[src/rtl/rgb_capture_gray_if.sv]
// Camera byte stream and grayscale output stream of one stereo channel.
//   cam_enable : capture request towards the camera
//   cam_valid  : cam_data carries a byte this cycle
//   cam_data   : camera bytes, R,G,B per pixel in raster order
//   gray_data  : grayscale pixel, held between strobes
//   gray_valid : one-cycle strobe per gray pixel
//   gray_done  : one-cycle pulse after the last gray pixel of a frame
// master = the capture/convert block, slave = camera plus downstream consumer.
interface rgb_capture_gray_if;
  logic       cam_enable;
  logic       cam_valid;
  logic [7:0] cam_data;
  logic [7:0] gray_data;
  logic       gray_valid;
  logic       gray_done;

  modport master (
    output cam_enable, gray_data, gray_valid, gray_done,
    input  cam_valid, cam_data
  );

  modport slave (
    input  cam_enable, gray_data, gray_valid, gray_done,
    output cam_valid, cam_data
  );
endinterface

[src/rtl/rgb_capture_gray.sv]
// Camera front-end: captures one RGB frame into a byte memory, then reads it
// back and converts every pixel to 8-bit grayscale.
//   clk, rst_n : clock, asynchronous active-low reset
//   start      : begins a frame (honoured in IDLE or DONE only)
//   clear      : synchronous abort back to IDLE (wins over start)
//   busy       : high while capturing or converting
//   bus        : camera input stream and gray output stream (master side)
// Build option: define GRAY_ROUND_EN for rounded, clamped gray conversion;
// the default build truncates. Timing is the same in both builds.
module rgb_capture_gray #(
  parameter int unsigned IMG_W = 4,
  parameter int unsigned IMG_H = 4
) (
  input  logic                clk,
  input  logic                rst_n,
  input  logic                start,
  input  logic                clear,
  output logic                busy,
  rgb_capture_gray_if.master  bus
);

  localparam int unsigned NPIX      = IMG_W * IMG_H;
  localparam int unsigned MEM_DEPTH = 3 * NPIX;
  localparam int unsigned ADDR_W    = $clog2(MEM_DEPTH);
  localparam int unsigned PIX_W     = $clog2(NPIX + 1);

  localparam logic [1:0] S_IDLE    = 2'd0;
  localparam logic [1:0] S_CAPTURE = 2'd1;
  localparam logic [1:0] S_CONVERT = 2'd2;
  localparam logic [1:0] S_DONE    = 2'd3;

  localparam logic [ADDR_W-1:0] LAST_ADDR = ADDR_W'(MEM_DEPTH - 1);
  localparam logic [PIX_W-1:0]  LAST_PIX  = PIX_W'(NPIX - 1);

  logic [1:0]        state;
  logic [ADDR_W-1:0] wr_ptr;
  logic [ADDR_W-1:0] rd_ptr;
  logic              rd_fin;    // every address of the frame has been issued
  logic              rd_vld;    // rd_data holds a byte read last cycle
  logic [7:0]        rd_data;
  logic [1:0]        byte_cnt;  // 0=R, 1=G, 2=B
  logic [7:0]        r_reg;
  logic [7:0]        g_reg;
  logic [PIX_W-1:0]  pix_cnt;
  logic              gray_last; // current gray strobe is the frame's last
  logic [7:0]        gray_calc;
  logic              wr_en;
  logic              rd_en;

  logic [7:0] mem [MEM_DEPTH];

  assign wr_en          = (state == S_CAPTURE) && bus.cam_valid && !clear;
  assign rd_en          = (state == S_CONVERT) && !rd_fin;
  assign busy           = (state == S_CAPTURE) || (state == S_CONVERT);
  assign bus.cam_enable = (state == S_CAPTURE);

  // B is taken straight from the memory output, so the gray value is ready
  // in the same cycle the B byte appears.
  always_comb begin
    logic [15:0] sum;
    sum = 16'd77  * {8'd0, r_reg}
        + 16'd150 * {8'd0, g_reg}
        + 16'd29  * {8'd0, rd_data};
`ifdef GRAY_ROUND_EN
    begin
      logic [16:0] sum_r;
      sum_r     = {1'b0, sum} + 17'd128;
      gray_calc = sum_r[16] ? 8'hFF : 8'(sum_r >> 8);
    end
`else
    gray_calc = 8'(sum >> 8);
`endif
  end

  // Frame memory: not reset, untouched by clear.
  always_ff @(posedge clk) begin
    if (wr_en)
      mem[wr_ptr] <= bus.cam_data;
    if (rd_en)
      rd_data <= mem[rd_ptr];
  end

  always_ff @(posedge clk or negedge rst_n) begin
    if (!rst_n) begin
      state          <= S_IDLE;
      wr_ptr         <= '0;
      rd_ptr         <= '0;
      rd_fin         <= 1'b0;
      rd_vld         <= 1'b0;
      byte_cnt       <= '0;
      r_reg          <= '0;
      g_reg          <= '0;
      pix_cnt        <= '0;
      gray_last      <= 1'b0;
      bus.gray_data  <= '0;
      bus.gray_valid <= 1'b0;
      bus.gray_done  <= 1'b0;
    end else if (clear) begin
      state          <= S_IDLE;
      wr_ptr         <= '0;
      rd_ptr         <= '0;
      rd_fin         <= 1'b0;
      rd_vld         <= 1'b0;
      byte_cnt       <= '0;
      pix_cnt        <= '0;
      gray_last      <= 1'b0;
      bus.gray_valid <= 1'b0;
      bus.gray_done  <= 1'b0;
    end else begin
      bus.gray_valid <= 1'b0;
      bus.gray_done  <= 1'b0;
      rd_vld         <= rd_en;

      case (state)
        S_IDLE, S_DONE: begin
          if (start) begin
            state  <= S_CAPTURE;
            wr_ptr <= '0;
          end
        end

        S_CAPTURE: begin
          if (wr_en) begin
            if (wr_ptr == LAST_ADDR) begin
              state    <= S_CONVERT;
              wr_ptr   <= '0;
              rd_ptr   <= '0;
              rd_fin   <= 1'b0;
              byte_cnt <= '0;
              pix_cnt  <= '0;
            end else begin
              wr_ptr <= wr_ptr + ADDR_W'(1);
            end
          end
        end

        S_CONVERT: begin
          if (rd_en) begin
            if (rd_ptr == LAST_ADDR)
              rd_fin <= 1'b1;
            else
              rd_ptr <= rd_ptr + ADDR_W'(1);
          end

          if (rd_vld) begin
            case (byte_cnt)
              2'd0: begin
                r_reg    <= rd_data;
                byte_cnt <= 2'd1;
              end
              2'd1: begin
                g_reg    <= rd_data;
                byte_cnt <= 2'd2;
              end
              default: begin
                bus.gray_data  <= gray_calc;
                bus.gray_valid <= 1'b1;
                gray_last      <= (pix_cnt == LAST_PIX);
                pix_cnt        <= pix_cnt + PIX_W'(1);
                byte_cnt       <= 2'd0;
              end
            endcase
          end

          // Leaving during the last strobe puts gray_done and DONE in the
          // following cycle.
          if (bus.gray_valid && gray_last) begin
            state         <= S_DONE;
            gray_last     <= 1'b0;
            bus.gray_done <= 1'b1;
          end
        end

        default: state <= S_IDLE;
      endcase
    end
  end

endmodule

[src/flat_wrapper.sv]
// flat-port wrapper written by rule: the top's interface ports become plain ports
module rgb_capture_gray_flat 
#(
  parameter int unsigned IMG_W = 4,
  parameter int unsigned IMG_H = 4
)
  (clk, rst_n, start, clear, busy, bus_cam_enable, bus_gray_data, bus_gray_valid, bus_gray_done, bus_cam_valid, bus_cam_data);
  rgb_capture_gray_if bus_i ();
  input  logic clk;
  input  logic rst_n;
  input  logic start;
  input  logic clear;
  output logic busy;
  output wire logic [$bits(bus_i.cam_enable)-1:0] bus_cam_enable;
  output wire logic [$bits(bus_i.gray_data)-1:0] bus_gray_data;
  output wire logic [$bits(bus_i.gray_valid)-1:0] bus_gray_valid;
  output wire logic [$bits(bus_i.gray_done)-1:0] bus_gray_done;
  input wire logic [$bits(bus_i.cam_valid)-1:0] bus_cam_valid;
  input wire logic [$bits(bus_i.cam_data)-1:0] bus_cam_data;
  assign bus_cam_enable = bus_i.cam_enable;
  assign bus_gray_data = bus_i.gray_data;
  assign bus_gray_valid = bus_i.gray_valid;
  assign bus_gray_done = bus_i.gray_done;
  assign bus_i.cam_valid = bus_cam_valid;
  assign bus_i.cam_data = bus_cam_data;
  rgb_capture_gray #(.IMG_W(IMG_W), .IMG_H(IMG_H)) u_core (.clk(clk), .rst_n(rst_n), .start(start), .clear(clear), .busy(busy), .bus(bus_i));
endmodule
[config.mk]
export PLATFORM = ihp-sg13g2
export DESIGN_NAME = rgb_capture_gray_flat
export DESIGN_NICKNAME = d
export VERILOG_FILES = /design/src/rtl/rgb_capture_gray_if.sv /design/src/rtl/rgb_capture_gray.sv /design/src/flat_wrapper.sv
export SDC_FILE = /design/constraint.sdc
export NUM_CORES = 1
export LEC_CHECK = 0
export ABC_AREA = 0
export BUFFER_PORTS_ARGS = -buffer_cell sg13g2_buf_2
export CORE_MARGIN = 25
export CORE_UTILIZATION = 40
export CTS_CLUSTER_SIZE = 4
export DETAILED_ROUTE_END_ITERATION = 6
export MAX_ROUTING_LAYER = Metal4
export PLACE_DENSITY = 0.58
export RECOVER_POWER = 25
export SLEW_MARGIN = 25
export SYNTH_ARGS = -nofsm -noshare
export SYNTH_HDL_FRONTEND = slang
export SYNTH_SLANG_ARGS = --single-unit
[constraint.sdc]
create_clock -name clk -period 8.6 [get_ports clk]
set_clock_uncertainty 0.1 [all_clocks]
set_input_delay 0.43 -clock clk [delete_from_list [all_inputs] [get_ports clk]]
set_output_delay 0.43 -clock clk [all_outputs]
set_load 0.02 [all_outputs]
==> summary.txt, run 1 <==
Biggest area consumer among synthesized cells: dfrbpq_1
Post-synth top area share: 47.8%
Synth Cell Area: 0.0453 sq mm
Area of the multi-input gates: 0.0211 sq mm
Pins Over Slew Limit: 0
HP Class: reg -> reg
Commonest non-fill, non-tap cell in the layout: dfrbpq_1
CTS sink count: 442
Worst setup SP type: flop
Post-cts sizing count: 0
First-pass GRT wire length: 131,000 um
Final Cycle Share: 43.6%
Status: complete, but fails checks
Worst IR Drop VDD: 0.00210 V
CP Capture Type: flop
Grt ovf: 0
Power Dens Cells: 113 mW/mm^2
DR iter-0 viols: 940
Clock slew at reported path FFs: 0.02 ns
Vias per Instance: 6.37
Compound-Gate Fraction of Synth Area: 6.57%
Initial Util: 40.5%
Yosys warning count: 1
Max clock buf depth: 3
Clock root buffer: buf_16
Maxcap violations: 0
Register area: 0.0217 sq mm
Final Hold Fails: 0
Syn Inst Count: 2,222
Unrepaired setup endpoints after global routing: false
Leakage power: 4.03 uW
Relative slew slack: 50.4%
Core ar.: 0.112 sq mm
Drt total wl: 85,500 um
Actual slew at the worst max-slew pin: 1.24 ns
Vias in the first global route: 18,100
IO Port Bufs: 24
Largest cells by area after synthesis: dfrbpq_1, mux2_1, mux4_1
Xor/xnor share of the synthesized area: 4.71%
GRT Total Usage: 10.3%
Die area: 0.149 sq mm
Largest family of logic cells by synthesized area: multiplexers
Largest net degree at the start of global routing: 17
Biggest register: u_core.mem
Failing checks: max-fanout violations
Final setup vio count: 0
Antenna viol nets, final: 0
Diodes inserted: 0
Register area share after synthesis: 47.8%
Syn_area_per_cell: 20.4 sq um
# hold bufs at CTS: 0
Via count: 17,200
Synthesis-to-layout area growth: 17.5%
DP HPWL: 64,000 um
Site Rows: 88
H-tree depth: 4
WP data required: 8.71 ns
Setup_tns: 0 ns
Gpl congestion: 0.594
Yosys reg bits: 442
CTS Buf Count: 128
Number of remaining DRC errors: 0
Die W: 387 um
Die Ht: 387 um
Final core occ: 47.6%
Buffer count from post-CTS setup fixing: 0
Synth cell types: 41
Arr. time, crit path: 3.86 ns
Final Net Count: 2,712
Multiplexer area fraction after synthesis: 25.6%
Fillers: 6,122
Clock Latency Late Sink: 0.35 ns
CTS tree: done
F_max: 0.267 GHz
CP max FO: 8
Most frequent cells in the layout: dfrbpq_1, mux2_1, tiehi, buf_1, nand2_1
Max reg flops: 384
Simple-Gate Fraction of Synth Area: 9.61%
Tap Count: 0
Initial antenna violation count: 0
Final Critical Period: 3.75 ns
Max-fanout violation count: 1
TritonRoute pass-1 iters: 4
Share of cells above drive strength 1: 5.85%
Wire length per cell: 31.7 um
WS Path Type: reg -> reg
# IOs: 25
metrics by stage:
step           total power, uW  cell area [sq um]  instances  setup WS [ns]  hold WS (ns)
2_1_floorplan             2980              48100       2613           5.83         0.170
3_3_place_gp              3030              47400       2569           5.06         0.172
3_5_place_dp              3030              47400       2569           4.92         0.177
4_1_cts                   6010              53300       2699           4.89         0.160
5_1_grt                   6120              53200       2699           4.52         0.151
6_report                  5990              53200       2699           4.85         0.181
cells by family after synthesis:
logic type	after synthesis
AO/OA/AOI/OAI	299
XOR/XNOR	147
buffers and inverters	303
flip-flops	442
multiplexers	518
other	1
AND/OR/NAND/NOR	512
path summary, 6_finish.rpt:
kind | start | slack (ns) | to | depth (start not counted)
worst max-delay path | u_core.g_reg[2]$_DFFE_PN0P_ | 4.85 | u_core.bus.gray_data[5]$_DFFE_PN0P_ | 21
worst min-delay path | u_core.bus.gray_data[2]$_DFFE_PN0P_ | 0.18 | u_core.bus.gray_data[2]$_DFFE_PN0P_ | 2
worst max register to register | u_core.g_reg[2]$_DFFE_PN0P_ | 4.85 | u_core.bus.gray_data[5]$_DFFE_PN0P_ | 21
worst min register to register | u_core.bus.gray_data[2]$_DFFE_PN0P_ | 0.18 | u_core.bus.gray_data[2]$_DFFE_PN0P_ | 2
max in group asynchronous | rst_n | 7.31 | u_core.rd_ptr[1]$_DFFE_PN0P_ | 4
min in group asynchronous | rst_n | 0.30 | u_core.g_reg[2]$_DFFE_PN0P_ | 1
area by class of cell:
class                   instances  share of cell area, %
flip-flops and latches        442                   40.7
clock buffers                 129                   11.0
tie cells                     392                   5.34
multi-input cells            1476                   39.6
repair buffers                214                   2.95
clock inverters                 1                 0.0136
inverters                      45                  0.477
where the power goes:
part	internal, uW	switching (uW)
clock network	2170	811
logic	85.9	106
registers	2810	7.44
total	5070	925
worst max-delay path: stages, from the launching register on:
cell	delay (ns)
dfrbpq_1	0.25
buf_1	0.19
buf_1	0.19
and2_1	0.13
buf_1	0.17
a22oi_1	0.11
nand4_1	0.07
nand4_1	0.37
mux2_1	0.23
nor3_1	0.19
nand3b_1	0.13
nand3_1	0.17
xor2_1	0.19
xor2_1	0.14
a22oi_1	0.08
nand2b_2	0.16
a221oi_1	0.14
o21ai_1	0.19
a21oi_1	0.13
a21oi_2	0.06
xor2_1	0.11
o21ai_1	0.09
metal layers:
| layer | share of wire (%) | vias to the layer above | track usage [%] | wire, um |
|---|---|---|---|---|
| Metal5 | 0 | - | - | 0 |
| Metal4 | 2.8 | 0 | 0.172 | 2380 |
| Metal2 | 52 | 8006 | 18.0 | 44800 |
| Metal1 | - | 8850 | - | - |
| Metal3 | 45 | 325 | 12.2 | 38400 |
cells in the mapped netlist (all sizes together):
master / number
nand2b: 40
inv: 45
o21ai: 127
nor3: 30
nor4: 13
nand3b: 7
dfrbpq: 442
tiehi: 1
or2: 24
mux2: 408
nand3: 40
or4: 3
nand2: 162
xor2: 40
nor2: 110
a21o: 21
xnor2: 107
nor2b: 31
or3: 4
a221oi: 23
and3: 8
nand4: 17
and2: 23
mux4: 110
buf: 258
a21oi: 99
a22oi: 29
Note: power is estimated with default switching activity, not from simulation.
==> run 2: changes to the inputs <==
Settings changed: PLACE_DENSITY 0.58 to 0.6.
Clock period 8.6 ns to 3.1 ns, I/O delays scaled along.
==> summary.txt, run 2 (synthesis results as in run 1) <==
Status: complete, but fails checks
Via count: 17,800
Power Dens Cells: 303 mW/mm^2
Gpl congestion: 0.588
Maxcap violations: 0
Clock slew at reported path FFs: 0.02 ns
Final Hold Fails: 0
Biggest register: u_core.mem
Pins Over Slew Limit: 0
Unrepaired setup endpoints after global routing: true
Worst setup margin: -0.0453 ns
Die W: 387 um
Worst setup SP type: flop
Layout Cells excl Fill: 2,870
Final Net Count: 2,883
IO Port Bufs: 24
Tap Count: 0
H-tree depth: 4
Relative slew slack: 76.3%
Vias in the first global route: 18,700
Number of remaining DRC errors: 0
Clock root buffer: buf_16
Final Cycle Share: 101%
Wire length per cell: 30.5 um
F_max: 0.318 GHz
DR WL Metal4: 3180 um
CP Capture Type: flop
Core ar.: 0.112 sq mm
Die Ht: 387 um
Final Critical Period: 3.15 ns
Max reg flops: 384
Total power draw: 16,600 uW
DR iter-0 viols: 857
Commonest non-fill, non-tap cell in the layout: dfrbpq_1
Max-fanout violation count: 1
Vias per Instance: 6.21
Share of cells above drive strength 1: 7.49%
Antenna viol nets, final: 0
Failing checks: max-fanout violations, negative setup slack
Diodes inserted: 0
# IOs: 25
CTS Buf Count: 128
Die area: 0.149 sq mm
WS Path Type: reg -> reg
CP max FO: 6
GRT Total Usage: 10.5%
WL Metal2: 46,700 um
TritonRoute pass-1 iters: 5
DP HPWL: 65,600 um
HP Class: reg -> reg
Synthesis-to-layout area growth: 21.2%
DR WL Metal3: 37,600 um
Worst IR Drop VDD: 0.00846 V
Post-Place Cells: 2,689
Initial antenna violation count: 0
Leakage power: 3.94 uW
CTS tree: done
Largest net degree at the start of global routing: 17
Drt total wl: 87,500 um
WP data required: 3.20 ns
Clock Latency Late Sink: 0.39 ns
First-pass GRT wire length: 133,000 um
Arr. time, crit path: 3.24 ns
Final setup vio count: 4
Most frequent cells in the layout: dfrbpq_1, mux2_1, tiehi, buf_1, nand2_1
Initial Util: 40.5%
Actual slew at the worst max-slew pin: 0.594 ns
Dpl ws: -0.189 ns
Setup_tns: -0.0954 ns
Site Rows: 88
Max clock buf depth: 3
Grt ovf: 0
CTS sink count: 442
## run 2: cell count changes in the layout (fill, tap and decap cells not counted), sizes merged
cell	change
buf	+159
dlygate4sd3	+12
## run 2: layout make-up
class	instances	area (sq um)
clock buffer	129	5850
fill	6102	56800
sequential	442	21700
multi-input combinational	1476	21100
tie	392	2840
timing repair buffer	385	3180
inverter	45	256
clock inverter	1	7.26
## run 2: timing repair
item / 4_1_cts / 5_1_grt
gates resized for setup: 15 / 26
cloned: 0 / 0
hold buffers: 12 / 0
hold endpoints to repair: 28 / 0
endpoints found under the setup margin: 5 / 8
pin swaps: 21 / 47
setup buffers: 16 / 23
## run 2: where the power goes
part	switching, uW	internal [uW]
combinational	298	250
sequential	22.9	7800
clock	2250	6010
total	2570	14100
## run 2: critical path: stages (launching register included)
cell and delay [ns]:
dfrbpq_2 0.21, buf_8 0.09, and2_2 0.11, buf_8 0.08
a22oi_1 0.12, a21o_1 0.14, nand4_1 0.31, buf_8 0.17
mux2_1 0.13, nor3_2 0.13, nand3b_1 0.10, nand3_1 0.11
xor2_1 0.16, xor2_1 0.14, a22oi_1 0.08, nand2b_2 0.14
a221oi_1 0.13, o21ai_1 0.10, buf_2 0.11, a22oi_1 0.10
nor3_2 0.07, xor2_1 0.10, o21ai_1 0.08
## run 2: per-stage QoR
stage	util (%)	instance area (sq um)	hold slack [ns]
floorplan	-	48100	0.152
finish	49.1	54900	0.176
CTS	48.9	54700	0.182
global placement	43.3	48400	0.173
detailed placement	43.3	48400	0.176
global route	49.1	54900	0.0967
## run 2: worst paths after layout
kind                                                     startpoint                                  end  slack, ns  cells past startpoint
worst max-delay path                    u_core.g_reg[4]$_DFFE_PN0P_  u_core.bus.gray_data[6]$_DFFE_PN0P_      -0.05                     22
worst min-delay path            u_core.bus.gray_data[4]$_DFFE_PN0P_  u_core.bus.gray_data[4]$_DFFE_PN0P_       0.18                      2
worst max register to register          u_core.g_reg[4]$_DFFE_PN0P_  u_core.bus.gray_data[6]$_DFFE_PN0P_      -0.05                     22
worst min register to register  u_core.bus.gray_data[4]$_DFFE_PN0P_  u_core.bus.gray_data[4]$_DFFE_PN0P_       0.18                      2
max in group asynchronous                                     rst_n  u_core.bus.gray_data[5]$_DFFE_PN0P_       1.78                      5
min in group asynchronous                                     rst_n          u_core.r_reg[2]$_DFFE_PN0P_       0.41                      2
## run 2: metal layers
layer / GRT usage (%) / part of all wire [%] / vias to the layer above
Metal3: 11.9 / 43 / 418
Metal5: - / 0 / -
Metal4: 0.281 / 3.6 / 0
Metal1: - / - / 9194
Metal2: 19.0 / 53 / 8202
==> run 3: changes to the inputs <==
Settings changed: BUFFER_PORTS_ARGS -buffer_cell sg13g2_buf_2 to default, DONT_BUFFER_PORTS from default to 1, PLACE_DENSITY 0.6 to 0.62.
==> summary.txt, run 3 (synthesis results as in run 1) <==
Critical-path cell list: and3_2, nor2_2, a221oi_1, xnor2_1, buf_2, xnor2_1, xnor2_1, buf_2, xnor2_1, buf_2, xnor2_1, xnor2_1, xor2_1, a22oi_1, nand2b_2, a221oi_1, o21ai_1, buf_2, a22oi_1, nor3_2, xor2_1, o21ai_1
Actual slew at the worst max-slew pin: 0.715 ns
Combinational share of power: 3.4%
P_sw: 2620 uW
Largest net degree at the start of global routing: 51
Reg-to-reg slack, setup: -0.03 ns
CP max FO: 7
WP data required: 3.22 ns
Grt ovf: 0
WL Metal2: 48,200 um
Worst r2r dst: u_core.bus.gray_data[6]$_DFFE_PN0P_
Die area: 0.149 sq mm
Depth of the most critical reg-to-reg path: 22
Failing checks: max-fanout violations, negative setup slack
First-pass GRT wire length: 134,000 um
Critical path's top delay family: XOR/XNOR gates
Final Net Count: 2,875
Uppermost layer routed: Metal4
Number of remaining DRC errors: 0
Commonest non-fill, non-tap cell in the layout: dfrbpq_1
GRT Total Usage: 10.5%
Via count: 18,100
CTS sink count: 442
Status: complete, but fails checks
Drt total wl: 91,800 um
CP most frequent cell: xnor2_1
Initial antenna violation count: 2
Post-Place Cells: 2,600
Gpl congestion: 0.590
IO Port Bufs: 0
WS Path Type: reg -> reg
Worst setup margin: -0.0326 ns
Clock slew at reported path FFs: 0.02 ns
Initial Util: 40.5%
Biggest register: u_core.mem
Clock power share: 49.7%
Power Dens Cells: 304 mW/mm^2
Internal power: 14,100 uW
Relative slew slack: 71.5%
Vias in the first global route: 18,500
Max-fanout violation count: 1
Vias per Instance: 6.31
Tap Count: 0
Final Cycle Share: 101%
DP HPWL: 62,100 um
Leakage power: 3.95 uW
Clock root buffer: buf_16
Worst setup SP type: flop
CTS tree: done
Final Critical Period: 3.13 ns
Layout Cells excl Fill: 2,862
DR WL Metal4: 2960 um
Maxcap violations: 0
Die W: 387 um
CP peak stage delay: 0.23 ns
Most frequent cells in the layout: dfrbpq_1, mux2_1, tiehi, buf_1, nand2_1
Worst IR Drop VDD: 0.00632 V
Final setup vio count: 3
H-tree depth: 4
CTS Buf Count: 128
Worst r2r src: u_core.g_reg[4]$_DFFE_PN0P_
Die Ht: 387 um
Antenna viol nets, final: 0
Clock Latency Late Sink: 0.35 ns
Hold_sp: clear
Max clock buf depth: 3
TritonRoute pass-1 iters: 5
HP Class: in -> reg
Final Hold Fails: 0
Diodes inserted: 0
Total power draw: 16,700 uW
Wire length per cell: 32.1 um
Flop pwr share: 46.9%
Hold Crit Depth: 4
Max reg flops: 384
Worst Hold End: u_core.wr_ptr[1]$_DFFE_PN0P_
Core ar.: 0.112 sq mm
Synthesis-to-layout area growth: 21.0%
Buffers & Inverters on Critical Path: 4
Share of cells above drive strength 1: 7.13%
DR iter-0 viols: 882
Pins Over Slew Limit: 0
Unrepaired setup endpoints after global routing: true
# IOs: 25
Arr. time, crit path: 3.25 ns
WP depth: 22
Site Rows: 88
DR WL Metal3: 40,600 um
Switching Share: 15.7%
Critical path's slowest cell: a221oi_1
F_max: 0.319 GHz
CP Capture Type: flop
-- run 3: changes by cell type in the layout (fill, tap and decap cells not counted), sizes merged --
| cell | before | now |
|---|---|---|
| buf | 502 | 493 |
| dlygate4sd3 | 12 | 13 |
-- run 3: what timing repair did --
item,in CTS,in global routing
endpoints found under the hold margin,452,0
setup endpoints to repair,4,7
pin swaps,13,36
setup buffers,22,19
gates resized for setup,7,13
hold buffers,13,0
-- run 3: layout make-up --
class / count / area, sq um
clock buffers: 129 / 5850
clock inverters: 1 / 7.26
fillers: 6063 / 56900
inverters: 45 / 256
multi-input cells: 1476 / 21100
flip-flops and latches: 442 / 21700
tie cells: 392 / 2840
repair buffers: 377 / 3110
-- run 3: worst max-delay path by stage --
stage / from / to / slack [ns]
finish: u_core.g_reg[4]$_DFFE_PN0P_ / u_core.bus.gray_data[6]$_DFFE_PN0P_ / -0.03
detailed placement: u_core.g_reg[4]$_DFFE_PN0P_ / u_core.bus.gray_data[5]$_DFFE_PN0P_ / -0.16
CTS: u_core.g_reg[4]$_DFFE_PN0P_ / u_core.bus.gray_data[6]$_DFFE_PN0P_ / 0.0002
global placement: u_core.g_reg[4]$_DFFE_PN0P_ / u_core.bus.gray_data[6]$_DFFE_PN0P_ / -0.05
floorplan: u_core.g_reg[4]$_DFFE_PN0P_ / u_core.bus.gray_data[6]$_DFFE_PN0P_ / 0.33
global route: u_core.g_reg[4]$_DFFE_PN0P_ / u_core.bus.gray_data[5]$_DFFE_PN0P_ / -0.29
-- run 3: worst reg2reg max path: cells and delay by family (launching register included) --
family,cells,stage delay [ns]
AND/OR/NAND/NOR,4,0.39
flip-flops,1,0.22
AO/OA/AOI/OAI,6,0.78
buffers and inverters,4,0.46
XOR/XNOR,8,1.04
-- run 3: metrics by stage --
step	setup TNS, ns	hold WS, ns	area (sq um)	utilization (%)	worst slack, ns
4_1_cts	0	0.0221	54100	48.4	0.000232
3_5_place_dp	-0.483	0.148	47800	42.7	-0.162
2_1_floorplan	0	0.152	48100	-	0.329
5_1_grt	-1.19	0.0378	54800	49.1	-0.288
6_report	-0.0594	0.0455	54800	49.1	-0.0326
3_3_place_gp	-0.0669	0.144	47800	42.7	-0.0480
-- run 3: metal layers --
metal,vias up,global-route usage [%]
Metal2,8468,18.4
Metal1,9191,-
Metal5,-,-
Metal4,0,0.262
Metal3,407,12.4
-- run 3: power groups by stage --
| stage | Sequential, uW | Clock, uW | Combinational [uW] |
|---|---|---|---|
| after floorplan | 7870 | 0 | 393 |
| after global placement | 7880 | 0 | 450 |
| after detailed placement | 7880 | 0 | 452 |
| after CTS | 7830 | 8340 | 531 |
| after global routing | 7830 | 8590 | 621 |
| final | 7830 | 8290 | 571 |
